==> src/rtl/nhr_pkg.sv <==
// Shared types and constants for the next-hop route controller.
// The flit type sits in the top two bits. Destination fields sit directly below it.
package nhr_pkg;

  typedef enum logic [1:0] {
    FT_BODY   = 2'b00,
    FT_HEAD   = 2'b01,
    FT_TAIL   = 2'b10,
    FT_SINGLE = 2'b11
  } flit_type_e;

  typedef enum logic [1:0] {
    ST_IDLE = 2'b00,
    ST_LOAD = 2'b01,
    ST_FWD  = 2'b10
  } route_state_e;

  // NHR_IDLE equals the next-hop register's empty load value.
  localparam logic [2:0] PORT_N        = 3'b000;
  localparam logic [2:0] PORT_E        = 3'b001;
  localparam logic [2:0] PORT_S        = 3'b010;
  localparam logic [2:0] PORT_NHR_IDLE = 3'b011;
  localparam logic [2:0] PORT_W        = 3'b100;
  localparam logic [2:0] PORT_LOCAL    = 3'b101;

  // Offsets are counted down from the flit MSB.
  localparam int TYPE_W   = 2;
  localparam int DEST_OFS = 3;

endpackage

==> src/rtl/xy_route_calc.sv <==
// Combinational XY (X-first) route function.
// It maps a destination coordinate to an output port code.
module xy_route_calc
  import nhr_pkg::*;
#(
  parameter int COORD_W = 2,
  parameter int MY_X    = 0,
  parameter int MY_Y    = 0
) (
  input  logic [COORD_W-1:0] dest_x,
  input  logic [COORD_W-1:0] dest_y,
  output logic [2:0]         port
);

  localparam logic [COORD_W-1:0] X_HERE = COORD_W'(MY_X);
  localparam logic [COORD_W-1:0] Y_HERE = COORD_W'(MY_Y);

  always_comb begin
    port = PORT_LOCAL;
    if (dest_x > X_HERE)      port = PORT_E;
    else if (dest_x < X_HERE) port = PORT_W;
    else if (dest_y > Y_HERE) port = PORT_N;
    else if (dest_y < Y_HERE) port = PORT_S;
  end

endmodule

==> src/rtl/nhr_route_ctrl.sv <==
// Route computation and packet tracking for one input buffer, feeding the next-hop register.
// Handshake: a flit moves when ib_read_o=1. In FWD that requires req_o (buffer non-empty) and grant_i in the same cycle.
module nhr_route_ctrl
  import nhr_pkg::*;
#(
  parameter int FLIT_W    = 32,
  parameter int COORD_W   = 2,
  parameter int MY_X      = 0,
  parameter int MY_Y      = 0,
  parameter int MAX_FLITS = 16
) (
  input  logic              clk,
  input  logic              reset,
  input  logic              ib_empty_i,
  input  logic [FLIT_W-1:0] ib_flit_i,
  output logic              ib_read_o,
  input  logic              grant_i,
  output logic              req_o,
  output logic [2:0]        nhr_address_o,
  output logic              nhr_write_o,
  output logic              busy_o,
  output logic              err_o,
  output logic [1:0]        dbg_state_o
);

  localparam int CNT_W = (MAX_FLITS > 1) ? $clog2(MAX_FLITS) : 1;
  localparam logic [CNT_W-1:0] CNT_LAST = CNT_W'(MAX_FLITS - 1);

  route_state_e       state;
  logic [CNT_W-1:0]   flit_cnt;
  flit_type_e         front_type;
  logic [COORD_W-1:0] dest_x;
  logic [COORD_W-1:0] dest_y;
  logic [2:0]         route_port;
  logic               front_start;
  logic               idle_ready;
  logic               orphan_drop;
  logic               fwd_pop;
  logic               end_type;
  logic               pop_err;
  logic               pop_end;
  logic               unused_payload;

  assign front_type     = flit_type_e'(ib_flit_i[FLIT_W-1 -: TYPE_W]);
  assign dest_x         = ib_flit_i[FLIT_W-DEST_OFS -: COORD_W];
  assign dest_y         = ib_flit_i[FLIT_W-DEST_OFS-COORD_W -: COORD_W];
  assign unused_payload = ^ib_flit_i[FLIT_W-DEST_OFS-2*COORD_W:0];

  xy_route_calc #(
    .COORD_W (COORD_W),
    .MY_X    (MY_X),
    .MY_Y    (MY_Y)
  ) u_route (
    .dest_x (dest_x),
    .dest_y (dest_y),
    .port   (route_port)
  );

  // IDLE holds off for the cycle of the NHR_IDLE write, so back-to-back packets keep a 3-cycle gap.
  // Qualifying with reset keeps the drop path quiet while reset is held.
  always_comb begin
    front_start = !ib_empty_i && (front_type == FT_HEAD || front_type == FT_SINGLE);
    idle_ready  = (state == ST_IDLE) && !nhr_write_o && reset;
    orphan_drop = idle_ready && !ib_empty_i && !front_start;
    fwd_pop     = (state == ST_FWD) && grant_i && !ib_empty_i;
    end_type    = (front_type == FT_TAIL) || (front_type == FT_SINGLE);
    pop_err     = fwd_pop && (((front_type == FT_HEAD) && (flit_cnt != '0 || flit_cnt == CNT_LAST))
                              || ((flit_cnt == CNT_LAST) && !end_type));
    pop_end     = fwd_pop && (end_type || pop_err);
  end

  assign ib_read_o   = orphan_drop || fwd_pop;
  assign err_o       = orphan_drop || pop_err;
  assign req_o       = (state == ST_FWD) && !ib_empty_i;
  assign busy_o      = (state != ST_IDLE);
  assign dbg_state_o = state;

  always_ff @(posedge clk or negedge reset) begin
    if (!reset) begin
      state         <= ST_IDLE;
      flit_cnt      <= '0;
      nhr_address_o <= PORT_NHR_IDLE;
      nhr_write_o   <= 1'b0;
    end else begin
      nhr_write_o <= 1'b0;
      case (state)
        ST_IDLE: begin
          if (idle_ready && front_start) begin
            nhr_address_o <= route_port;
            nhr_write_o   <= 1'b1;
            state         <= ST_LOAD;
          end
        end
        ST_LOAD: begin
          flit_cnt <= '0;
          state    <= ST_FWD;
        end
        ST_FWD: begin
          if (pop_end) begin
            nhr_address_o <= PORT_NHR_IDLE;
            nhr_write_o   <= 1'b1;
            state         <= ST_IDLE;
          end else if (fwd_pop) begin
            flit_cnt <= flit_cnt + CNT_W'(1);
          end
        end
        default: state <= ST_IDLE;
      endcase
    end
  end

endmodule
==> config.mk <==
export PLATFORM = asap7
export DESIGN_NAME = nhr_route_ctrl
export DESIGN_NICKNAME = d
export VERILOG_FILES = /design/src/rtl/nhr_pkg.sv /design/src/rtl/xy_route_calc.sv /design/src/rtl/nhr_route_ctrl.sv
export SDC_FILE = /design/constraint.sdc
export NUM_CORES = 1
export LEC_CHECK = 0
export ABC_AREA = 1
export BUFFER_PORTS_ARGS = -buffer_cell BUFx4_ASAP7_75t_R
export CAP_MARGIN = 0
export CORE_UTILIZATION = 42
export CORNER = TC
export CTS_CLUSTER_SIZE = 16
export DETAILED_ROUTE_END_ITERATION = 7
export PLACE_DENSITY = 0.74
export SLEW_MARGIN = 30
export SYNTH_ARGS = -nofsm -noshare
export SYNTH_HDL_FRONTEND = slang
export SYNTH_HIERARCHICAL = 1
export SYNTH_MINIMUM_KEEP_SIZE = 0
export SYNTH_SLANG_ARGS = --single-unit
==> constraint.sdc <==
# times in ps, capacitances in fF
create_clock -name clk -period 383 [get_ports clk]
set_input_delay 76.6 -clock clk [delete_from_list [all_inputs] [get_ports clk]]
set_output_delay 76.6 -clock clk [all_outputs]
set_load 1 [all_outputs]
Word level (Yosys, flattened, before mapping)
Index checks and enable logic that the tools add are counted.
{"block": "word_totals", "inputBits": 36, "elab_cells": 63, "register_bits": 10, "out_inout_bits": 10}
{"block": "classes", "addsub": 1, "n_reduce_logical": 32, "mux": 14, "n_lt_le_gt_ge": 2, "n_eq_ne": 10}
{"operator": "logical AND 1 bit", "count": 13}
{"operator": "2-to-1 mux 3 bit", "count": 4}
{"operator": "2-to-1 mux 4 bit", "count": 2}
{"operator": "case mux 4 bit (2 select lines)", "count": 1}
{"operator": "logical OR 1 bit", "count": 7}
{"operator": "== test 2 bit, second input constant", "count": 3}
{"operator": "inequality test 2 bit, second input constant", "count": 3}
{"operator": "case mux 2 bit (3 select lines)", "count": 1}
{"operator": "case mux 3 bit (2 select lines)", "count": 1}
{"operator": "AND reduction 3 bit", "count": 2}
{"operator": "nonzero test 2 bit", "count": 3}
{"operator": "adder 4 x 1 -> 4 bit, second input constant", "count": 1}
{"operator": "== test 2 x 1 -> 1 bit, second input constant", "count": 2}
{"operator": "== test 4 bit, second input constant", "count": 1}
{"operator": "greater-than comparator 2 x 1 -> 1 bit, second input constant", "count": 2}
{"operator": "zero test 1 bit", "count": 4}
{"operator": "2-to-1 mux 2 bit", "count": 2}
{"operator": "nonzero test 4 bit", "count": 1}
{"operator": "zero test 2 bit", "count": 1}
{"operator": "2-to-1 mux 1 bit", "count": 2}
{"operator": "inequality test 2 x 1 -> 1 bit, second input constant", "count": 1}
{"operator": "case mux 1 bit (2 select lines)", "count": 1}
{"operator": "AND reduction 2 bit", "count": 1}

Depth between registers and ports, before layout
Gate-level depths: netlist of run 1.
{"block": "depth", "depth_word": 10, "mapped_depth": 7, "mapped_depth_nobuf": 7}

By module
The synthesis of run 1 kept the hierarchy.
{"module": "nhr_route_ctrl", "seq_area_each_um2": 3.791, "cells_per_inst": 90, "area_each_um2": 11.256, "instances": 1}
{"module": "xy_route_calc", "seq_area_each_um2": 0.000, "cells_per_inst": 6, "area_each_um2": 0.612, "instances": 1}

Least setup slack after synthesis of run 1
OpenSTA, ideal clock, no wires.
{"block": "synth_path", "path_type": "reg-to-output", "start": "reg state[0] (netlist: dbg_state_o[0])", "end": "out ib_read_o", "path_buffers": 0, "stages_incl_launch_ff": 5, "path_slack_ps": 114.6, "t_required_ps": 306.4, "arrival_time_ps": 191.8, "path_cell_list": "DFFASRHQNx1 > AND2x2 > INVx1 > OR5x1 > NAND2x1"}
{"block": "synth_via", "elab_chain_cells": 6, "elab_cells_between_ends": 9, "classes_between": "eq/ne: 1; reduce/logical: 8"}
{"item": "start: declaration", "line_no": "nhr_route_ctrl.sv:29", "rtl": "route_state_e state;"}
{"item": "start signal: assignment", "line_no": "nhr_route_ctrl.sv:80", "rtl": "state <= ST_IDLE;"}
{"item": "start signal: assignment", "line_no": "nhr_route_ctrl.sv:91", "rtl": "state <= ST_LOAD;"}
{"item": "start signal: assignment", "line_no": "nhr_route_ctrl.sv:96", "rtl": "state <= ST_FWD;"}
{"item": "zero test 2 bit", "line_no": "nhr_route_ctrl.sv:63", "rtl": "idle_ready = (state == ST_IDLE) && !nhr_write_o && reset;"}
{"item": "logical AND 1 bit (2 in a row)", "line_no": "nhr_route_ctrl.sv:63"}
{"item": "logical AND 1 bit (2 in a row)", "line_no": "nhr_route_ctrl.sv:64", "rtl": "orphan_drop = idle_ready && !ib_empty_i && !front_start;"}
{"item": "logical OR 1 bit (*)", "line_no": "nhr_route_ctrl.sv:72", "rtl": "assign ib_read_o = orphan_drop || fwd_pop;"}
{"item": "end: declaration", "line_no": "nhr_route_ctrl.sv:16", "rtl": "output logic ib_read_o,"}
Every way passes the cells marked *; elsewhere a longest branch is shown, timed or not.

Worst setup path in the final report of run 1
Same ends and word-level chain as after synthesis.

==> reports/metrics.yaml, run 1 <==
worstSetupPathType: "reg2out"
synth_area_um2: 11.9
r2r_cells: 7
placed_area_um2: 15.2
required_ps: 306
n_antenna_cell: 0
syn2layout_area_growth_pct: 31.1
final_nets: 163
period_share_pct: 90.0
grt-ovfl-total: 0
cts_made_buffers: 3
drc_errors: 0
grt_start_max_net_pins: 13
layout-drive-gt1-share_pct: 33.3
period_needed_ps: 345
p_leak_uw: 0.0119
slew_violations: 0
routed_wl_um: 205
drt_first_pass_iters: 2
grt_pass1_wl_um: 344
clk_latency_ps: 42
fp.dieH_um: 7.32
via_count: 864
rsz0062_at_grt: "no"
cp-start-kind: "register"
postCtsSetupBuffers: 0
rows: 19
slew_headroom_pct: 72.4
start_util_pct: 44.2
cts-resized-gates: 0
hold_viol: 0
worstReg2RegStart: "dbg_state_o[0]"
peakVddDrop_mv: 3.82
wl_per_cell_um: 1.25
chipWidth_um: 7.32
pin_count: 46
total_power_uw: 167
die_area_um2: 53.5
p_int_uw: 96.7
power_frac_comb_pct: 55.1
critical_path.max_stage_delay_ps: 93
yosysUniqueCellTypes: 21
clkTransAtPathRegs_ps: 21
avgSynthCellArea_um2: 0.124
fin_worst_skew_ps: 3.01
first_global_vias: 851
tns_ps: 0
clkPwrFrac_pct: 17.1
rr_endpoint: "nhr_address_o[0]"
seq_power_share_pct: 27.8
final_area_um2: 15.6
cap_violations: 0
critPathTopFamily: "simple AND/OR/NAND/NOR gates"
cts_tree: "done"
fmax_mhz: 2900
cts.sinks: 10
netlist_instances: 96
h-tree-depth: 1
crit_chain: "AND2x2 > INVx1 > OR5x1 > NAND2x1 > BUFx4"
grtUsageTotal_pct: 5.38
cp_slowest_cell: "DFFASRHQNx1"
drt_iter0_markers: 12
r2r_setup_slack_ps: 109
gp_congestion: 0.493
yosys_warnings: 33
portBuffers: 19
dp_hpwl_um: 168
core_region_area_um2: 26.9
cts-hold-fix-buffers: 0
tightest_slew_ps: 88.3
ys_seq_area_share_pct: 31.9
ant_nets: 0
hold_class: "in2async"
cp_num_buf_inv: 2
crit_cells: 5
via_per_inst: 5.27
outcome: "complete, no violations"
swShare_pct: 42.0
p_switching_uw: 70.0
ys_ff_latch: 10
cts-root-buf: "BUFx2"
cp_max_fo: 7
cellPowerDensity_mw_per_mm2: 10700
arrival_ps: 268
finalSetupViolCount: 0
clock_path_buffers: 2
cp-end-kind: "output pin"
[cells in the final DEF, fill, tap and decap left out, types with 2 or more instances in the layout]
cell         count
DFFASRHQNx1     10
NOR2x2           2
AO21x1           3
NAND2x2          7
TIEHIx1         10
BUFx4           19
AOI21x1          5
BUFx2            3
AND3x1           4
NOR2x1           5
NAND2x1         13
INVx3            2
AND3x4           2
NAND3x1          2
INVx1           18
OAI21x1         11
AND2x2           4
[cell usage after synthesis]
| cell | n | area (µm²) |
|---|---|---|
| AND2x4 | 1 | 0.146 |
| NOR2x1 | 5 | 0.437 |
| NAND2x1 | 13 | 1.14 |
| NAND2x2 | 7 | 1.02 |
| AND3x4 | 2 | 0.408 |
| TIEHIx1 | 1 | 0.0437 |
| AOI21x1 | 5 | 0.583 |
| AND3x1 | 4 | 0.350 |
| OR5x1 | 1 | 0.117 |
| AND4x1 | 1 | 0.102 |
| INVx3 | 2 | 0.146 |
| AND2x2 | 4 | 0.350 |
| NOR2x2 | 2 | 0.292 |
| BUFx2 | 2 | 0.146 |
| INVx1 | 18 | 0.787 |
| INVx5 | 1 | 0.102 |
| DFFASRHQNx1 | 10 | 3.79 |
| NAND3x1 | 2 | 0.321 |
| TIELOx1 | 1 | 0.0437 |
| AO21x1 | 3 | 0.262 |
| OAI21x1 | 11 | 1.28 |
[final cells by class]
cell class / instances / area, µm²
clock buffers: 4 / 0.394
fillers: 150 / 11.3
inverters: 21 / 1.04
multi-input cells: 61 / 6.81
flip-flops and latches: 10 / 3.79
well taps: 38 / 1.11
tie cells: 11 / 0.481
repair buffers: 19 / 1.94
[worst reg2reg max path, stage delays in order (launching register included)]
cell,delay [ps]
DFFASRHQNx1,93
INVx5,16
NOR2x2,18
AND3x4,36
INVx3,10
AOI21x1,44
OAI21x1,28
NAND2x2,14
[worst max-delay path by stage]
stage,startpoint,endpoint,slack (ps)
final,dbg_state_o[0],ib_read_o,38
after global routing,dbg_state_o[0],ib_read_o,27
after CTS,dbg_state_o[0],ib_read_o,35
after detailed placement,dbg_state_o[0],ib_read_o,84
after global placement,dbg_state_o[0],ib_read_o,87
after floorplan,dbg_state_o[0],ib_read_o,115
[sequential cells by signal, indices dropped and copies added, names as in the netlist]
register and flops:
flit_cnt 4, nhr_address_o 3, dbg_state_o 2, nhr_write_o 1
[per-stage QoR]
step,instances,setup WS [ps],util [%],hold slack [ps]
finish,164,38.1,57.9,32.4
global route,164,27.2,57.9,31.4
CTS,164,35.3,57.9,32.6
detailed placement,160,83.7,56.4,75.3
global placement,160,87.2,56.4,74.9
floorplan,105,115,-,49.9
[cell families after synthesis]
logic type | Yosys count | synth area share (%)
buf+inv | 23 | 9.95
other cells | 2 | 0.737
flops | 10 | 31.9
compound gates | 19 | 17.9
simple gates | 42 | 39.4
[per-layer routing]
layer,share of wire (%),up-vias,GRT usage (%),routed length [µm]
M7,0,-,0,0
M6,0,0,0,0
M2,37,461,10.8,75
M1,-,343,-,-
M4,9.8,17,2.03,20
M5,6.8,0,3.65,14
M3,46,43,10.1,94
[power by group through the flow]
stage	Clock [µW]	Sequential, µW	Combinational, µW
2_1_floorplan	0	46.3	67.6
3_3_place_gp	0	47.0	91.9
3_5_place_dp	0	47.3	92.6
4_1_cts	28.9	46.5	92.9
5_1_grt	30.1	47.2	97.1
6_report	28.5	46.4	91.9
Power figures use the tool's default switching activity.
==> run 2: changes to the inputs <==
Settings changed: PLACE_DENSITY 0.74 to 0.77, TNS_END_PERCENT set to 1.
Clock period 383 ps to 284 ps, I/O delays scaled along.
==> reports/metrics.yaml, run 2 (synthesis results as in run 1) <==
peakVddDrop_mv: 5.90  # +54%
swShare_pct: 40.2  # -1.8 points
grtUsageTotal_pct: 5.57  # +0.20 points
cts-root-buf: "BUFx2"
drt_iter0_markers: 1  # -11
clkTransAtPathRegs_ps: 21  # about the same
drc_errors: 0  # unchanged
critical_path.max_stage_delay_ps: 65  # -28 ps
slew_headroom_pct: 72.6  # +0.18 points
first_global_vias: 909  # +6.8%
wl_per_cell_um: 1.22  # -2.5%
p_leak_uw: 0.0136  # +14%
outcome: "finished, violations left"
pin_count: 46  # unchanged
power_frac_comb_pct: 61.3  # +6.2 points
via_count: 867  # +0.35%
placed_area_um2: 15.6  # +2.9%
cp_num_buf_inv: 2  # unchanged
top_register: "flit_cnt"
r2r_cells: 7  # unchanged
drt_first_pass_iters: 2  # unchanged
cp-end-kind: "output pin"
routed-wl-m4_um: 17  # -15%
start_util_pct: 44.2  # unchanged
finalSetupViolCount: 2  # +2
tightest_slew_ps: 87.8  # -0.580 ps
arrival_ps: 229  # -40 ps
cp_slowest_cell: "DFFASRHQNx1"
crit_chain: "AND2x2 > INVx2 > OR5x1 > NAND2x1 > BUFx4f"
fin_ws_ps: -1.45  # -39.6 ps
cts.sinks: 10  # unchanged
slew_violations: 0  # unchanged
worstSetupPathType: "reg2out"
clkPwrFrac_pct: 15.2  # -1.9 points
core_region_area_um2: 26.9  # unchanged
grt_pass1_wl_um: 365  # +6.1%
grt-ovfl-total: 0  # unchanged
final_cell_mix: "INVx1 (17), BUFx4 (17), NAND2x1 (13), OAI21x1 (11)"
cellPowerDensity_mw_per_mm2: 14800  # +38%
p_int_uw: 145  # +50%
final_nets: 173  # +6.1%
routed_wl_um: 212  # +3.4%
ant_nets: 0  # unchanged
final_area_um2: 16.5  # +5.9%
die_area_um2: 53.5  # unchanged
violations: "setup timing"
fp.dieH_um: 7.32  # unchanged
cts_tree: "done"
worstReg2RegStart: "flit_cnt[0]"
cap_violations: 0  # unchanged
r2r_setup_slack_ps: 29  # -80 ps
portBuffers: 19  # unchanged
dp_hpwl_um: 180  # +6.8%
wl_m3_um: 107  # +14%
fmax_mhz: 3500
hold_viol: 0  # unchanged
h-tree-depth: 1  # unchanged
drt-m2-wl_um: 77  # +2.7%
rsz0062_at_grt: "yes"
period_share_pct: 101
required_ps: 227  # -79 ps
rows: 19  # unchanged
largest_reg_flops: 4  # unchanged
hold_class: "in2async"
fin_worst_skew_ps: 2.66  # -0.345 ps
syn2layout_area_growth_pct: 38.8
critPathTopFamily: "simple AND/OR/NAND/NOR gates"
seq_power_share_pct: 23.5  # -4.3 points
n_antenna_cell: 0  # unchanged
period_needed_ps: 285
cts_made_buffers: 3  # unchanged
tns_ps: -2.77  # -2.77 ps
gp_congestion: 0.473  # -4.0%
cp-start-kind: "register"
via_per_inst: 4.98  # -5.4%
cp_max_fo: 3  # -4
grt_start_max_net_pins: 13  # unchanged
chipWidth_um: 7.32  # unchanged
clock_path_buffers: 2  # unchanged
clk_latency_ps: 40  # -2 ps
p_switching_uw: 97.8  # +40%
layout-drive-gt1-share_pct: 39.0  # +5.6 points
rr_endpoint: "nhr_address_o[2]"
[run 2: repair_timing]
| action | in CTS | in global routing |
|---|---|---|
| pin swaps | 0 | 1 |
| endpoints found under the setup margin | 2 | 2 |
| hold buffers | 0 | 0 |
| resized for setup | 3 | 0 |
| setup buffers | 2 | 3 |
[run 2: area by class of cell]
type	count	area [µm²]
Sequential cell	10	3.79
Tap cell	38	1.11
Clock buffer	4	0.394
Tie cell	11	0.481
Fill cell	152	10.4
Inverter	21	1.05
Timing Repair Buffer	29	2.84
Multi-Input combinational cell	61	6.81
[run 2: power by group through the flow]
stage | combinational, µW | sequential [µW] | clock (µW)
6_report | 149 | 57.1 | 37.1
4_1_cts | 145 | 57.5 | 37.9
5_1_grt | 156 | 57.9 | 39.8
3_3_place_gp | 134 | 60.2 | 0
2_1_floorplan | 91.2 | 62.5 | 0
3_5_place_dp | 136 | 60.5 | 0
[run 2: how the worst max path moves through the flow]
stage | startpoint | end | slack, ps | cells past startpoint
final | dbg_state_o[1] | ib_read_o | -1 | 5
after global routing | dbg_state_o[1] | ib_read_o | -11 | 5
after CTS | dbg_state_o[0] | ib_read_o | -16 | 5
after detailed placement | dbg_state_o[1] | ib_read_o | 24 | 5
after global placement | dbg_state_o[1] | ib_read_o | 25 | 5
after floorplan | dbg_state_o[0] | flit_cnt[0] | 30 | 7
[run 2: through the flow]
| stage | instances | utilization, % | power (µW) | hold WS [ps] | setup slack (ps) |
|---|---|---|---|---|---|
| global route | 174 | 61.3 | 254 | 12.5 | -10.9 |
| CTS | 171 | 60.3 | 241 | 14.5 | -15.5 |
| finish | 174 | 61.3 | 243 | 14.7 | -1.45 |
| floorplan | 105 | - | 154 | 30.1 | 30.3 |
| global placement | 165 | 58.1 | 195 | 61.6 | 25.4 |
| detailed placement | 165 | 58.1 | 196 | 61.7 | 23.9 |
[run 2: per-layer routing]
metal  global-route usage [%]  part of all wire, %  up-vias
M7                          0                    0        -
M1                          -                    -      363
M6                          0                    0        0
M4                       2.19                  8.0       13
M5                       2.49                  4.7        0
M2                       11.0                   36      455
M3                       11.6                   50       36
==> run 3: changes to the inputs <==
Settings changed: CORE_UTILIZATION 42 to 41, PLACE_DENSITY 0.77 to 0.76, SYNTH_HIERARCHICAL 1 to not set, SYNTH_MINIMUM_KEEP_SIZE 0 to not set.
==> reports/metrics.yaml, run 3 <==
netlist_instances: 89  # -7.3%
cp_max_fo: 3  # unchanged
dp_hpwl_um: 181  # +0.67%
synth_area_um2: 11.0  # -7.7%
yosysTopAreaCell: "DFFASRHQNx1"
fmax_mhz: 3510  # +0.18%
via_per_inst: 5.14  # +3.1%
grt_start_max_net_pins: 9  # -4
cp_num_buf_inv: 2  # unchanged
violations: "setup timing"
fillers: 132  # -13%
ys_ff_latch: 10  # unchanged
start_util_pct: 43.9  # -0.25 points
portBuffers: 19  # unchanged
cts_made_buffers: 3  # unchanged
hold_class: "in2async"
pin_count: 46  # unchanged
total_power_uw: 231  # -4.9%
final_nets: 171  # -1.2%
required_ps: 227  # about the same
regArea_um2: 3.79  # unchanged
synthTopCellsByCount: "INVx1 (18), NAND2x1 (16), DFFASRHQNx1 (10)"
drt_iter0_markers: 3  # +2
clk_latency_ps: 40  # about the same
cp_slowest_cell: "DFFASRHQNx1"
grt_pass1_wl_um: 381  # +4.4%
routed_wl_um: 225  # +6.1%
via_count: 873  # +0.69%
h-tree-depth: 1  # unchanged
final_common_cell: "BUFx4"
largest_reg_flops: 4  # unchanged
drt-m2-wl_um: 80  # +3.9%
crit_start: "dbg_state_o[0]"
p_leak_uw: 0.0135  # -0.81%
core_region_area_um2: 24.9  # -7.2%
outcome: "finished, violations left"
period_share_pct: 100  # -0.18 points
cts.sinks: 10  # unchanged
period_needed_ps: 285  # -0.500 ps
rsz0062_at_grt: "yes"
clock_path_buffers: 2  # unchanged
top_register: "flit_cnt"
ant_nets: 0  # unchanged
hold_viol: 0  # unchanged
grt-ovfl-total: 0  # unchanged
cts-root-buf: "BUFx2"
ys_seq_area_share_pct: 34.6  # +2.7 points
final_area_um2: 15.9  # -3.4%
synthArstFlopShare_pct: 100  # unchanged
cts-hold-fix-buffers: 0  # unchanged
yosysUniqueCellTypes: 20  # -4.8%
chipWidth_um: 7.17  # -2.0%
rr_endpoint: "flit_cnt[2]"
r2r_cells: 8  # +1
critical_path.max_stage_delay_ps: 65  # about the same
synthMostInstantiatedCell: "INVx1"
worstSetupPathType: "reg2out"
wl_m3_um: 115  # +7.5%
wl_per_cell_um: 1.32  # +8.6%
synth.area.top_cells: "DFFASRHQNx1 (35%), NAND2x1 (13%), OAI21x1 (9.6%)"
avgSynthCellArea_um2: 0.123  # -0.48%
crit_cells: 5  # unchanged
syn2layout_area_growth_pct: 45.4
rows: 18  # -1
peakVddDrop_mv: 7.45  # +26%
routed-wl-m4_um: 16  # -5.9%
tightest_slew_ps: 82.8  # -4.95 ps
dp.cells: 156  # -5.5%
final_cell_mix: "BUFx4 (17), INVx1 (16), NAND2x1 (15), BUFx3 (14)"
cts_tree: "done"
cellPowerDensity_mw_per_mm2: 14500  # -1.6%
fin_worst_skew_ps: 2.74  # +0.0795 ps
critPathTopFamily: "simple AND/OR/NAND/NOR gates"
arrival_ps: 228  # about the same
worstReg2RegStart: "dbg_state_o[0]"
final_cells: 170  # -2.3%
gp_congestion: 0.476  # +0.55%
drc_errors: 0  # unchanged
layout-drive-gt1-share_pct: 38.8  # -0.16 points
first_global_vias: 930  # +2.3%
n_antenna_cell: 0  # unchanged
fp.dieH_um: 7.17  # -2.0%
slew_violations: 0  # unchanged
cp-endpoint: "ib_read_o"
yosys_warnings: 1  # -97%
grtUsageTotal_pct: 5.88  # +0.31 points
synth_top_area_share_pct: 34.6  # +2.7 points
multi_input_area_um2: 5.99  # -12%
crit_chain: "AND2x2 > INVx2 > OR5x1 > NAND2x1 > BUFx4f"
synth_flop_cell: "DFFASRHQNx1"
fin_ws_ps: -0.951  # +0.500 ps
cp-end-kind: "output pin"
r2r_setup_slack_ps: 35  # +6 ps
placed_area_um2: 14.5  # -6.8%
die_area_um2: 51.4  # -4.0%
clkTransAtPathRegs_ps: 21  # about the same
drt_first_pass_iters: 2  # unchanged
finalSetupViolCount: 1  # -1
cp-start-kind: "register"
fin_hold_ws_ps: 10.3  # -4.47 ps
cap_violations: 0  # unchanged
slew_headroom_pct: 74.1  # +1.5 points
==> run 3: final cells by class <==
class	instances	area share, %
Clock buffer	4	2.47
Inverter	21	6.68
Multi-Input combinational cell	56	37.6
Sequential cell	10	23.8
Tap cell	36	6.59
Tie cell	10	2.75
Timing Repair Buffer	33	20.1
==> run 3: metal layers <==
metal	vias to the layer above	global-route usage, %	part of all wire [%]
M7	-	0	0
M6	0	0	0
M5	0	2.79	5.3
M4	13	1.49	7.1
M3	41	12.8	51
M2	464	11.4	36
M1	355	-	-
==> run 3: cells by family after synthesis <==
logic type      synth area share [%]
buf+inv                         10.8
other cells                    0.399
compound gates                  16.5
flops                           34.6
simple gates                    37.7
==> run 3: metrics by stage <==
step / utilization (%) / setup slack, ps / setup TNS, ps
global placement: 58.3 / 18.7 / 0
detailed placement: 58.3 / 15.6 / 0
finish: 63.9 / -0.951 / -0.951
global route: 63.9 / -9.04 / -17.3
floorplan: - / 36.3 / 0
CTS: 62.5 / -8.59 / -12.4
==> run 3: worst min path at each step <==
stage	startpoint	cells past startpoint	slack (ps)	end
2_1_floorplan	reset	0	30	nhr_address_o[0]
3_3_place_gp	reset	1	57	nhr_write_o
5_1_grt	reset	1	6	dbg_state_o[1]
3_5_place_dp	reset	1	57	nhr_write_o
4_1_cts	reset	1	9	dbg_state_o[1]
6_report	reset	1	10	dbg_state_o[1]
==> run 3: report_power, final <==
part / switching (µW) / internal (µW)
logic: 70.2 / 68.2
clock network: 15.0 / 22.5
registers: 6.18 / 49.2
total: 91.3 / 140
==> run 3: timing repair <==
| item | CTS | global route |
|---|---|---|
| setup buffers | 7 | 3 |
| gates resized for setup | 3 | 2 |
| pin swaps | 4 | 5 |
| endpoints found under the setup margin | 2 | 2 |
